$ cat src/rtl/uart_rx_word_pkg.sv
// Shared types and constants for the UART word receiver.
// The PARITY state only exists when UART_RX_PARITY_EN is defined.
package uart_rx_word_pkg;

  localparam int unsigned DEF_CLK_PER_BIT = 868;
  localparam int unsigned BYTES_PER_WORD  = 4;
  localparam int unsigned WORD_W          = 8 * BYTES_PER_WORD;
  localparam int unsigned IDX_W           = $clog2(BYTES_PER_WORD);

  typedef enum logic [2:0] {
    ST_IDLE,
    ST_START,
    ST_DATA,
`ifdef UART_RX_PARITY_EN
    ST_PARITY,
`endif
    ST_STOP
  } rx_state_e;

endpackage

$ cat src/rtl/uart_rx_word_if.sv
// Serial input, alignment control and byte/word outputs of the receiver.
interface uart_rx_word_if;
  import uart_rx_word_pkg::*;

  logic              rxd;
  logic              align_clr;
  logic [7:0]        rbyte;
  logic              rbyte_valid;
  logic [WORD_W-1:0] rdata_buf;
  logic              rdata_buf_ready;
  logic              frame_err;
  logic [IDX_W-1:0]  byte_idx;

  modport master (
    input  rxd, align_clr,
    output rbyte, rbyte_valid, rdata_buf, rdata_buf_ready, frame_err, byte_idx
  );

  modport slave (
    output rxd, align_clr,
    input  rbyte, rbyte_valid, rdata_buf, rdata_buf_ready, frame_err, byte_idx
  );
endinterface

$ cat src/rtl/uart_rx_sync.sv
// Two-flop synchroniser for the raw serial line plus a falling-edge detect.
module uart_rx_sync (
  input  logic clk,
  input  logic rstn,
  input  logic rxd,
  output logic rx_s,
  output logic rx_fall
);

  // [1:0] is the synchroniser, [2] is one cycle of history for the edge
  logic [2:0] sync_q, sync_d;

  always_comb sync_d = {sync_q[1:0], rxd};

  always_ff @(posedge clk or negedge rstn) begin
    if (!rstn) sync_q <= '1;
    else       sync_q <= sync_d;
  end

  assign rx_s    = sync_q[1];
  assign rx_fall = sync_q[2] & ~sync_q[1];

endmodule

$ cat src/rtl/uart_rx_word.sv
// UART receiver (8N1, or 8E1 with UART_RX_PARITY_EN) that packs good bytes
// little-endian into a 32-bit word and flags framing/parity errors.
module uart_rx_word
  import uart_rx_word_pkg::*;
#(
  parameter int unsigned CLK_PER_BIT = DEF_CLK_PER_BIT
) (
  input  logic           clk,
  input  logic           rstn,
  uart_rx_word_if.master bus
);

  localparam logic [15:0] FULL_M1 = 16'(CLK_PER_BIT - 1);
  localparam logic [15:0] HALF_M1 = 16'(CLK_PER_BIT / 2 - 1);

  logic rx_s, rx_fall;

  uart_rx_sync u_sync (
    .clk     (clk),
    .rstn    (rstn),
    .rxd     (bus.rxd),
    .rx_s    (rx_s),
    .rx_fall (rx_fall)
  );

  rx_state_e         state_q, state_d;
  logic [15:0]       cnt_q, cnt_d;
  logic [2:0]        bit_q, bit_d;
  logic [7:0]        sh_q, sh_d;
  logic [7:0]        rbyte_q, rbyte_d;
  logic [WORD_W-1:0] word_q, word_d;
  logic [IDX_W-1:0]  idx_q, idx_d, idx_eff;
  logic              vld_q, vld_d;
  logic              rdy_q, rdy_d;
  logic              ferr_q, ferr_d;
  logic              tick, stop_done, stop_ok;
`ifdef UART_RX_PARITY_EN
  logic              par_err_q, par_err_d;
`endif

  assign tick = (cnt_q == FULL_M1);

  // Bit-level framing
  always_comb begin
    state_d   = state_q;
    cnt_d     = cnt_q + 16'd1;
    bit_d     = bit_q;
    sh_d      = sh_q;
    stop_done = 1'b0;
    stop_ok   = 1'b0;
`ifdef UART_RX_PARITY_EN
    par_err_d = par_err_q;
`endif
    case (state_q)
      ST_IDLE: begin
        cnt_d = '0;
        if (rx_fall) begin
          state_d = ST_START;
          bit_d   = '0;
        end
      end
      ST_START: begin
        if (cnt_q == HALF_M1) begin
          cnt_d   = '0;
          state_d = rx_s ? ST_IDLE : ST_DATA;
        end
      end
      ST_DATA: begin
        if (tick) begin
          cnt_d = '0;
          sh_d  = {rx_s, sh_q[7:1]};
          bit_d = bit_q + 3'd1;
          if (bit_q == 3'd7) begin
`ifdef UART_RX_PARITY_EN
            state_d = ST_PARITY;
`else
            state_d = ST_STOP;
`endif
          end
        end
      end
`ifdef UART_RX_PARITY_EN
      ST_PARITY: begin
        if (tick) begin
          cnt_d     = '0;
          par_err_d = rx_s ^ (^sh_q);
          state_d   = ST_STOP;
        end
      end
`endif
      ST_STOP: begin
        if (tick) begin
          cnt_d     = '0;
          state_d   = ST_IDLE;
          stop_done = 1'b1;
`ifdef UART_RX_PARITY_EN
          stop_ok   = rx_s & ~par_err_q;
`else
          stop_ok   = rx_s;
`endif
        end
      end
      default: state_d = ST_IDLE;
    endcase
  end

  // Word assembly; align_clr in the completion cycle redirects the byte to lane 0
  always_comb begin
    idx_eff = bus.align_clr ? '0 : idx_q;
    rbyte_d = rbyte_q;
    word_d  = word_q;
    idx_d   = idx_eff;
    vld_d   = 1'b0;
    rdy_d   = 1'b0;
    ferr_d  = 1'b0;
    if (stop_done && stop_ok) begin
      rbyte_d                         = sh_q;
      word_d[{idx_eff, 3'b000} +: 8]  = sh_q;
      vld_d                           = 1'b1;
      rdy_d                           = (idx_eff == IDX_W'(BYTES_PER_WORD - 1));
      idx_d                           = idx_eff + IDX_W'(1);
    end else if (stop_done) begin
      ferr_d = 1'b1;
      idx_d  = '0;
    end
  end

  always_ff @(posedge clk or negedge rstn) begin
    if (!rstn) begin
      state_q <= ST_IDLE;
      cnt_q   <= '0;
      bit_q   <= '0;
      sh_q    <= '0;
      rbyte_q <= '0;
      word_q  <= '0;
      idx_q   <= '0;
      vld_q   <= 1'b0;
      rdy_q   <= 1'b0;
      ferr_q  <= 1'b0;
    end else begin
      state_q <= state_d;
      cnt_q   <= cnt_d;
      bit_q   <= bit_d;
      sh_q    <= sh_d;
      rbyte_q <= rbyte_d;
      word_q  <= word_d;
      idx_q   <= idx_d;
      vld_q   <= vld_d;
      rdy_q   <= rdy_d;
      ferr_q  <= ferr_d;
    end
  end

`ifdef UART_RX_PARITY_EN
  always_ff @(posedge clk or negedge rstn) begin
    if (!rstn) par_err_q <= 1'b0;
    else       par_err_q <= par_err_d;
  end
`endif

  assign bus.rbyte           = rbyte_q;
  assign bus.rbyte_valid     = vld_q;
  assign bus.rdata_buf       = word_q;
  assign bus.rdata_buf_ready = rdy_q;
  assign bus.frame_err       = ferr_q;
  assign bus.byte_idx        = idx_q;

endmodule

$ cat src/flat_wrapper.sv
// flat-port wrapper written by rule: the top's interface ports become plain ports
module uart_rx_word_flat import uart_rx_word_pkg::*;
#(
  parameter int unsigned CLK_PER_BIT = DEF_CLK_PER_BIT
)
  (clk, rstn, bus_rxd, bus_align_clr, bus_rbyte, bus_rbyte_valid, bus_rdata_buf, bus_rdata_buf_ready, bus_frame_err, bus_byte_idx);
  uart_rx_word_if bus_i ();
  input  logic clk;
  input  logic rstn;
  input wire logic [$bits(bus_i.rxd)-1:0] bus_rxd;
  input wire logic [$bits(bus_i.align_clr)-1:0] bus_align_clr;
  output wire logic [$bits(bus_i.rbyte)-1:0] bus_rbyte;
  output wire logic [$bits(bus_i.rbyte_valid)-1:0] bus_rbyte_valid;
  output wire logic [$bits(bus_i.rdata_buf)-1:0] bus_rdata_buf;
  output wire logic [$bits(bus_i.rdata_buf_ready)-1:0] bus_rdata_buf_ready;
  output wire logic [$bits(bus_i.frame_err)-1:0] bus_frame_err;
  output wire logic [$bits(bus_i.byte_idx)-1:0] bus_byte_idx;
  assign bus_i.rxd = bus_rxd;
  assign bus_i.align_clr = bus_align_clr;
  assign bus_rbyte = bus_i.rbyte;
  assign bus_rbyte_valid = bus_i.rbyte_valid;
  assign bus_rdata_buf = bus_i.rdata_buf;
  assign bus_rdata_buf_ready = bus_i.rdata_buf_ready;
  assign bus_frame_err = bus_i.frame_err;
  assign bus_byte_idx = bus_i.byte_idx;
  uart_rx_word #(.CLK_PER_BIT(CLK_PER_BIT)) u_core (.clk(clk), .rstn(rstn), .bus(bus_i));
endmodule
$ cat config.mk
export PLATFORM = asap7
export DESIGN_NAME = uart_rx_word_flat
export DESIGN_NICKNAME = d
export VERILOG_FILES = /design/src/rtl/uart_rx_word_pkg.sv /design/src/rtl/uart_rx_word_if.sv /design/src/rtl/uart_rx_sync.sv /design/src/rtl/uart_rx_word.sv /design/src/flat_wrapper.sv
export SDC_FILE = /design/constraint.sdc
export NUM_CORES = 1
export LEC_CHECK = 0
export BUFFER_PORTS_ARGS = -buffer_cell BUFx3_ASAP7_75t_R
export CAP_MARGIN = 20
export CORE_MARGIN = 1
export CORE_UTILIZATION = 25
export CORNER = BC
export DETAILED_ROUTE_END_ITERATION = 10
export PLACE_DENSITY = 0.44
export SLEW_MARGIN = 20
export SYNTH_ARGS = -nofsm -noshare
export SYNTH_HDL_FRONTEND = slang
export SYNTH_HIERARCHICAL = 1
export SYNTH_MINIMUM_KEEP_SIZE = 0
export SYNTH_SLANG_ARGS = --single-unit
$ cat constraint.sdc
# times in ps, capacitances in fF
create_clock -name clk -period 330 [get_ports clk]
set_input_delay 66 -clock clk [delete_from_list [all_inputs] [get_ports clk]]
set_output_delay 66 -clock clk [all_outputs]
set_load 1 [all_outputs]
; ---- Word-level counts from Yosys, hierarchy flattened
; Cells that the tools add are included.
[classes]
n_addsub = 4
n_eq_ne = 12
shift = 2
mux = 25
bitwise_logic = 2
n_reduce_logical = 7
[op_table]
columns = cell, count
row1 = 16-bit one-hot mux with 3 select lines, 1
row2 = 32-bit bitwise mux, 1
row3 = 16-bit 2-to-1 mux, 2
row4 = "8-bit by 7-bit variable shift with 32-bit output, first input constant", 1
row5 = 8-bit by 7-bit indexed part select with 32-bit output, 1
row6 = 3-bit 2-to-1 mux, 7
row7 = "16-bit by 1-bit adder with 16-bit output, second input constant", 1
row8 = "16-bit by 10-bit == test with 1-bit output, second input constant", 1
row9 = "16-bit by 9-bit == test with 1-bit output, second input constant", 1
row10 = 3-bit one-hot mux with 4 select lines, 1
row11 = "2-bit by 1-bit != test with 1-bit output, second input constant", 5
row12 = 1-bit 2-to-1 mux, 8
row13 = 2-bit 2-to-1 mux, 4
row14 = 5-bit negation with 7-bit output, 1
row15 = "3-bit by 2-bit == test with 1-bit output, second input constant", 2
row16 = 3-bit one-hot mux with 2 select lines, 1
row17 = 5-bit AND reduction, 1
row18 = "3-bit by 1-bit adder with 3-bit output, second input constant", 1
row19 = "3-bit by 1-bit == test with 1-bit output, second input constant", 1
row20 = "3-bit == test, second input constant", 1
row21 = 3-bit logical NOT, 1
row22 = 3-bit AND reduction, 1
row23 = "2-bit by 1-bit adder with 2-bit output, second input constant", 1
row24 = "2-bit == test, second input constant", 1
row25 = other kinds (6), 6
[word_totals]
register_bits = 78
input_bits = 4
output_inout_bits = 45
word_cells = 63

; ---- Depth between registers and ports, before layout
; Gate-level depths: netlist (run 1).
[depth]
word_depth = 5
depth_mapped = 6

; ---- Hierarchy
; The synthesis (run 1) kept the hierarchy.
[modules_own_cells]
columns = module, n_inst, cells_per_inst, area_per_inst_um2
row1 = uart_rx_word, 1, 393, 57.387
row2 = uart_rx_sync, 1, 7, 1.458

; ---- Worst setup path after synthesis (run 1)
; Ideal clock, no wire load.
[synth_path]
path_kind = flip-flop to flip-flop
startpoint = register u_core.cnt_q[9]
endpoint = register u_core.state_q[0]
setup_ps = 5.9
t_arrival_ps = 199.9
required_ps = 324.1
setup_slack_ps = 124.1
path_stages_with_launch = 6
cell_sequence = DFFASRHQNx1 > OR3x1 > OR5x2 > BUFx6f > OR4x1 > OA211x2
[synth_between]
elab_chain_cells = 3
elab_cells_between_ends = 6
[synth_lines]
columns = item, line
row1 = start: declaration, uart_rx_word.sv:27  ; logic [15:0] cnt_q, cnt_d;
row2 = start signal: assignment, uart_rx_word.sv:142  ; cnt_q <= cnt_d;
row3 = 16-bit by 10-bit == test with 1-bit output / 16-bit by 9-bit == test with 1-bit output (equally long branches), "uart_rx_word.sv:41, uart_rx_word.sv:63"
row4 = 2-bit by 1-bit != test with 1-bit output (no line), -
row5 = 5-bit AND reduction (no line) *, -
row6 = end signal: assignment, uart_rx_word.sv:141  ; state_q <= state_d;
row7 = end: declaration, uart_rx_word.sv:26  ; rx_state_e state_q, state_d;
; Mark *: on every way between the ends. The rest lies on a longest branch, timed or not.
; A chain may end at the register's enable or synchronous reset.

; ---- Worst setup path after layout (run 1)
[layout_path]
startpoint = register u_core.cnt_q[8]
endpoint = register u_core.word_q[2], in the netlist u_core/bus.rdata_buf[2]
[layout_between]
elab_chain_cells = 4
elab_cells_between_ends = 6
[layout_lines]
columns = item, line
row1 = 16-bit by 10-bit == test with 1-bit output *, uart_rx_word.sv:41  ; assign tick = (cnt_q == FULL_M1);
row2 = 1-bit 2-to-1 mux, uart_rx_word.sv:92  ; if (tick) begin
row3 = 1-bit 2-to-1 mux, uart_rx_word.sv:54  ; case (state_q)
row4 = 1-bit logical AND *, uart_rx_word.sv:116  ; if (stop_done && stop_ok) begin
row5 = end signal: assignment, uart_rx_word.sv:146  ; word_q <= word_d;
row6 = end: declaration, uart_rx_word.sv:31  ; logic [WORD_W-1:0] word_q, word_d;
; Marks and branches as above.

==> results of run 1 <==
## report_power, final
| part | switching (uW) | internal, uW | leakage, uW |
|---|---|---|---|
| clock network | 134 | 165 | 0.00191 |
| logic | 131 | 67.8 | 0.0256 |
| registers | 34.2 | 235 | 0.00787 |
## per-stage QoR
stage	std cells	utilization (%)	setup slack [ps]	total power, uW
after floorplan	475	-	124	452
after global placement	615	29.5	83.6	471
after detailed placement	615	29.5	80.5	473
after CTS	631	30.5	77.3	770
after global routing	631	30.5	69.8	792
final	631	30.5	71.9	767
## how the worst max path moves through the flow
stage,from,endpoint,slack (ps),depth (start not counted)
after floorplan,u_core/cnt_q[9]$_DFF_PN0_,u_core/state_q[0]$_DFFE_PN0P_,124,5
after global placement,u_core/cnt_q[8]$_DFF_PN0_,u_core/bus.rdata_buf[9]$_DFFE_PN0P_,84,5
after detailed placement,u_core/cnt_q[8]$_DFF_PN0_,u_core/bus.rdata_buf[9]$_DFFE_PN0P_,80,5
after CTS,u_core/cnt_q[8]$_DFF_PN0_,u_core/bus.rdata_buf[22]$_DFFE_PN0P_,77,5
after global routing,u_core/cnt_q[8]$_DFF_PN0_,u_core/bus.rdata_buf[9]$_DFFE_PN0P_,70,5
final,u_core/cnt_q[8]$_DFF_PN0_,u_core/bus.rdata_buf[2]$_DFFE_PN0P_,72,5
## logic make-up (layout without fill, tap and decap cells)
logic type	after synthesis	in the layout	share of synthesized area, %
AND/OR/NAND/NOR	130	130	23.6
buffers and inverters	103	147	9.29
AO/OA/AOI/OAI	83	83	16.0
flip-flops	77	77	49.6
XOR/XNOR	5	5	1.36
other	2	77	0.149
## sequential cells by signal, summed over array words and instances (netlist names)
register,count
u_core/state_q,2
u_core/bit_q,3
u_core/u_sync/sync_q,3
u_core/bus.byte_idx,2
u_core/bus.rbyte_valid,1
u_core/bus.rdata_buf,32
u_core/bus.rdata_buf_ready,1
u_core/cnt_q,16
u_core/bus.rbyte,8
u_core/sh_q,8
u_core/bus.frame_err,1
## layout make-up
| type | instances | area [sq um] | area share, % |
|---|---|---|---|
| clock inverters | 2 | 0.408 | 0.579 |
| multi-input cells | 218 | 24.1 | 34.2 |
| well taps | 112 | 3.27 | 4.63 |
| flip-flops and latches | 77 | 29.2 | 41.4 |
| tie cells | 77 | 3.37 | 4.77 |
| repair buffers | 54 | 4.78 | 6.78 |
| clock buffers | 14 | 2.03 | 2.87 |
| inverters | 77 | 3.41 | 4.84 |
## Yosys cell counts (all sizes together)
| cell type | count |
|---|---|
| NOR3 | 1 |
| AND3 | 5 |
| AND5 | 9 |
| TIEHI | 2 |
| XOR2 | 2 |
| NOR2 | 7 |
| OA31 | 1 |
| OR3 | 9 |
| OA222 | 1 |
| AND4 | 13 |
| AND2 | 6 |
| AO221 | 1 |
| AO31 | 2 |
| OA33 | 2 |
| DFFASRHQN | 77 |
| AO211 | 1 |
| OAI21 | 4 |
| OR5 | 54 |
| NAND2 | 12 |
| OA21 | 53 |
| NAND3 | 1 |
| OA211 | 13 |
| OR2 | 5 |
| BUF | 26 |
| INV | 77 |
| XNOR2 | 3 |
| OR4 | 8 |
| AO32 | 1 |
| AO21 | 4 |
## layer usage
metal | vias to the layer above | routed length (um) | share of wire [%] | track usage [%]
M3 | 163 | 669 | 48 | 10.6
M4 | 37 | 61 | 4.4 | 1.22
M6 | 0 | 0 | 0 | 0
M5 | 0 | 42 | 3.0 | 1.85
M7 | - | 0 | 0 | 0
M1 | 1609 | - | - | -
M2 | 2560 | 609 | 44 | 13.5
## cells in the final DEF, fill, tap and decap left out, types with 2 or more instances in the layout
master	count
AND3x1	5
OA21x2	53
AND2x2	6
OR5x1	53
NAND2x1	12
OA33x2	2
INVx1	76
OR2x2	5
OAI21x1	4
OR3x1	9
AND4x1	13
AND5x1	8
NOR2x1	6
BUFx3	53
XOR2x2	2
XNOR2x2	3
BUFx4	9
BUFx12	4
AO21x1	4
OA211x2	13
INVx4	2
AO31x2	2
DFFASRHQNx1	77
OR4x1	8
TIEHIx1	77
==> flow_metrics.env, run 1 <==
export IMPL_n_antenna_cell=0
export IMPL_cts_sinks=77
export IMPL_cellLeakagePower_uw=0.0354
export IMPL_htree_num_levels=3
export IMPL_holdPathEnd="u_core/u_sync/sync_q[0]$_DFF_PN1_"
export IMPL_rsz0062_at_grt="no"
export IMPL_ff2ff_setup_slack_ps=72
export IMPL_critPathTopFamily="simple AND/OR/NAND/NOR gates"
export IMPL_yosys_warnings=34
export IMPL_synth_area_leaders="DFFASRHQNx1, OR5x1, OA21x2"
export IMPL_reg2reg_depth=5
export IMPL_coreArea_sq_um=231
export IMPL_place_area_sq_um=68.1
export IMPL_root_buffer="BUFx4"
export IMPL_ctsHoldBuffers=0
export IMPL_whs_path_depth=1
export IMPL_holdCritPathClass="input port to flip-flop"
export IMPL_syn_to_final_growth_pct=19.9
export IMPL_postCtsSetupBuffers=0
export IMPL_drt_iter0_markers=106
export IMPL_grt_pass1_wl_um=2120
export IMPL_required_ps=373
export IMPL_fin_crit_sh_pct=78.2
export IMPL_crit_path_end_kind="flip-flop"
export IMPL_syn_area_per_cell_sq_um=0.147
export IMPL_globalplace_congestion=0.546
export IMPL_r2r_start="u_core/cnt_q[8]$_DFF_PN0_"
export IMPL_final_nets=518
export IMPL_holdWs_ps=14.3
export IMPL_slew_viol_final=0
export IMPL_fin_worst_skew_ps=3.29
export IMPL_numCtsBuffers=9
export IMPL_grt_overflow_total=0
export IMPL_initial_utilization_pct=25.5
export IMPL_die_area_sq_um=301
export IMPL_crit_type="flip-flop to flip-flop"
export IMPL_maxCapViolCount=0
export IMPL_ioPinCount=49
export IMPL_max_freq_mhz=3870
export IMPL_hpwl_um=954
export IMPL_grt_pass1_vias=3869
export IMPL_ant_nets=0
export IMPL_cp_max_fo=28
export IMPL_row_count=56
export IMPL_start_kind="flip-flop"
export IMPL_syn_inst=400
export IMPL_io_buffer_count=48
export IMPL_fin_crit_ps=258
export IMPL_first_pass_iters=4
export IMPL_run_status="complete, no violations"
export IMPL_clkLatencyLatePin_ps=48
export IMPL_arrival_ps=302
export IMPL_vdd_drop_max_mv=3.05
export IMPL_tightest_slew_ps=117
export IMPL_power_density_nw_per_um2=10900
export IMPL_fillerInstances=1107
export IMPL_synth_top_cell_by_area="DFFASRHQNx1"
export IMPL_path_buf_inv=1
export IMPL_wirelength_um=1380
export IMPL_cts_tree="done"
export IMPL_cts_max_path_buffers=2
export IMPL_hold_path_startpoint="bus_rxd"
export IMPL_cts_repair_resized=0
export IMPL_cpPeakStageDelay_ps=65
export IMPL_slew_headroom_pct=63.5
export IMPL_die_w_um=17.3
export IMPL_yosysSeqAreaShare_pct=49.6
export IMPL_final_cell_area_sq_um=70.6
export IMPL_grt_max_degree=43
export IMPL_reg2reg_to="u_core/bus.rdata_buf[2]$_DFFE_PN0P_"
export IMPL_viasPerCell=6.92
export IMPL_fp_dieH_um=17.3
export IMPL_syn_area_sq_um=58.8
export IMPL_setup_tns_ps=0
export IMPL_ys_types=35
export IMPL_vias=4369
export IMPL_cpMaxStageDelayCell="OR5x2"
export IMPL_grtUsageTotal_pct=5.54
export IMPL_clkSlewWorstSetupHoldPaths_ps=19
export IMPL_crit_path_cell_trace="OR3x1 -> OR5x2 -> BUFx3 -> OR5x1 -> OA21x2"
export IMPL_netlist_area_leader_share_pct=49.6
export IMPL_wire_per_inst_um=2.19
export IMPL_drive_gt1_share_pct=31.4
export IMPL_finalSetupViolations=0
export IMPL_drc=0
export IMPL_hold_viol_final=0
export IMPL_ys_seq_elements=77
No activity file was read; power rests on OpenSTA's default activity.
==> run 2, diff against run 1 <==
Clock period 330 ps to 260 ps, I/O delays scaled along.
==> run 2 against run 1 <==
Against the previous run:
- critical path depth stayed put
- final area is 0.66% higher
- sequential share of layout area is 0.27 points lower
- critical path type unchanged
- critical endpoint is now u_core/state_q[0]$_DFFE_PN0P_
==> flow_metrics.env, run 2 (synthesis gave the netlist of run 1 again) <==
export IMPL_start_kind="flip-flop"
export IMPL_holdWs_ps=9.36
export IMPL_cts_repair_resized=0
export IMPL_die_area_sq_um=301
export IMPL_row_count=56
export IMPL_utilization_pct=30.7
export IMPL_power_density_nw_per_um2=13400
export IMPL_numCtsBuffers=9
export IMPL_initial_utilization_pct=25.5
export IMPL_drt_iter0_markers=107
export IMPL_wirelength_um=1380
export IMPL_grtUsageTotal_pct=5.64
export IMPL_cts_max_path_buffers=2
export IMPL_n_antenna_cell=0
export IMPL_cp_max_fo=50
export IMPL_path_buf_inv=1
export IMPL_hpwl_um=956
export IMPL_rsz0062_at_grt="no"
export IMPL_htree_num_levels=3
export IMPL_grt_pass1_wl_um=2170
export IMPL_final_cell_mix="DFFASRHQNx1, TIEHIx1, INVx1, BUFx3"
export IMPL_setup_tns_ps=0
export IMPL_clkPwrFrac_pct=36.2
export IMPL_maxCapViolCount=0
export IMPL_tightest_slew_ps=89.6
export IMPL_cpPeakStageDelay_ps=45
export IMPL_grt_overflow_total=0
export IMPL_final_cells=640
export IMPL_slew_viol_final=0
export IMPL_max_freq_mhz=4440
export IMPL_finalSetupViolations=0
export IMPL_cellLeakagePower_uw=0.0363
export IMPL_ioPinCount=49
export IMPL_globalplace_congestion=0.547
export IMPL_viasPerCell=6.74
export IMPL_fin_worst_skew_ps=3.87
export IMPL_fin_crit_sh_pct=86.6
export IMPL_clkLatencyLatePin_ps=49
export IMPL_crit_path_cell_trace="OR3x1 -> OR5x2 -> BUFx6f -> OR4x1 -> OA211x2"
export IMPL_postCtsSetupBuffers=0
export IMPL_run_status="complete, no violations"
export IMPL_die_w_um=17.3
export IMPL_fp_dieH_um=17.3
export IMPL_io_buffer_count=48
export IMPL_fin_crit_ps=225
export IMPL_clkSlewWorstSetupHoldPaths_ps=20
export IMPL_p_switching_uw=378
export IMPL_seq_area_sq_um=29.2
export IMPL_vias=4313
export IMPL_cts_sinks=77
export IMPL_fillerInstances=1101
export IMPL_largest_reg_flops=32
export IMPL_crit_path_end_kind="flip-flop"
export IMPL_comb_power_share_pct=28.6
export IMPL_pwr_share_seq_pct=35.2
export IMPL_crit_type="flip-flop to flip-flop"
export IMPL_required_ps=303
export IMPL_power_total_uw=952
export IMPL_ant_nets=0
export IMPL_p_sw_share_pct=39.7
export IMPL_syn_to_final_growth_pct=20.7
export IMPL_wire_per_inst_um=2.16
export IMPL_multi_input_area_sq_um=24.1
export IMPL_cpMaxStageDelayCell="DFFASRHQNx1"
export IMPL_critPathTopFamily="simple AND/OR/NAND/NOR gates"
export IMPL_place_inst=623
export IMPL_arrival_ps=269
export IMPL_grt_pass1_vias=3999
export IMPL_final_nets=527
export IMPL_ctsHoldBuffers=1
export IMPL_holdCritPathClass="input port to asynchronous set/reset pin"
export IMPL_drc=0
export IMPL_drive_gt1_share_pct=32.6
export IMPL_coreArea_sq_um=231
export IMPL_cts_tree="done"
export IMPL_hold_viol_final=0
export IMPL_internal_power_uw=574
export IMPL_root_buffer="BUFx4"
export IMPL_first_pass_iters=4
export IMPL_slew_headroom_pct=72.0
export IMPL_vdd_drop_max_mv=3.67
export IMPL_grt_max_degree=51
run 2: layer usage:
layer / up-vias / track usage, % / part of all wire [%] / wire length, um
M7: - / 0 / 0 / 0
M6: 0 / 0 / 0 / 0
M5: 0 / 1.64 / 2.2 / 31
M4: 35 / 1.19 / 4.3 / 60
M3: 150 / 11.2 / 50 / 686
M2: 2501 / 13.6 / 44 / 604
M1: 1627 / - / - / -
run 2: path summary, 6_finish.rpt:
path / startpoint / end / slack [ps] / cells after the start
setup / recovery: u_core/cnt_q[9]$_DFF_PN0_ / u_core/state_q[0]$_DFFE_PN0P_ / 35 / 5
hold / removal: rstn / u_core/bus.rdata_buf[29]$_DFFE_PN0P_ / 9 / 1
setup reg to reg: u_core/cnt_q[9]$_DFF_PN0_ / u_core/state_q[0]$_DFFE_PN0P_ / 35 / 5
hold reg to reg: u_core/u_sync/sync_q[0]$_DFF_PN1_ / u_core/u_sync/sync_q[1]$_DFF_PN1_ / 31 / 1
max in group asynchronous: rstn / u_core/sh_q[5]$_DFFE_PN0P_ / 188 / 2
min in group clk: bus_rxd / u_core/u_sync/sync_q[0]$_DFF_PN1_ / 12 / 2
run 2: power by group through the flow:
stage	clock, uW	sequential, uW	combinational [uW]
detailed placement	0	344	271
global route	364	338	288
finish	345	335	273
CTS	353	335	273
floorplan	0	333	241
global placement	0	344	270
run 2: through the flow:
step / setup WS, ps / instance area [sq um]
5_1_grt: 30.5 / 71.0
3_3_place_gp: 50.1 / 68.9
3_5_place_dp: 47.8 / 68.9
6_report: 34.8 / 71.0
4_1_cts: 44.0 / 71.0
2_1_floorplan: 54.1 / 62.1
run 2: layout make-up:
| type | instances | area share [%] |
|---|---|---|
| clock buffer | 13 | 2.44 |
| timing repair buffer | 63 | 7.99 |
| tap | 112 | 4.60 |
| multi-input combinational | 218 | 33.9 |
| clock inverter | 3 | 0.390 |
| tie | 77 | 4.74 |
| sequential | 77 | 41.1 |
| inverter | 77 | 4.80 |
run 2: worst reg2reg max path, delay by kind of cell, from the launching register on:
kind / cells / stage delay [ps]
simple gates: 3 / 125
flops: 1 / 45
compound gates: 1 / 30
buf+inv: 1 / 20
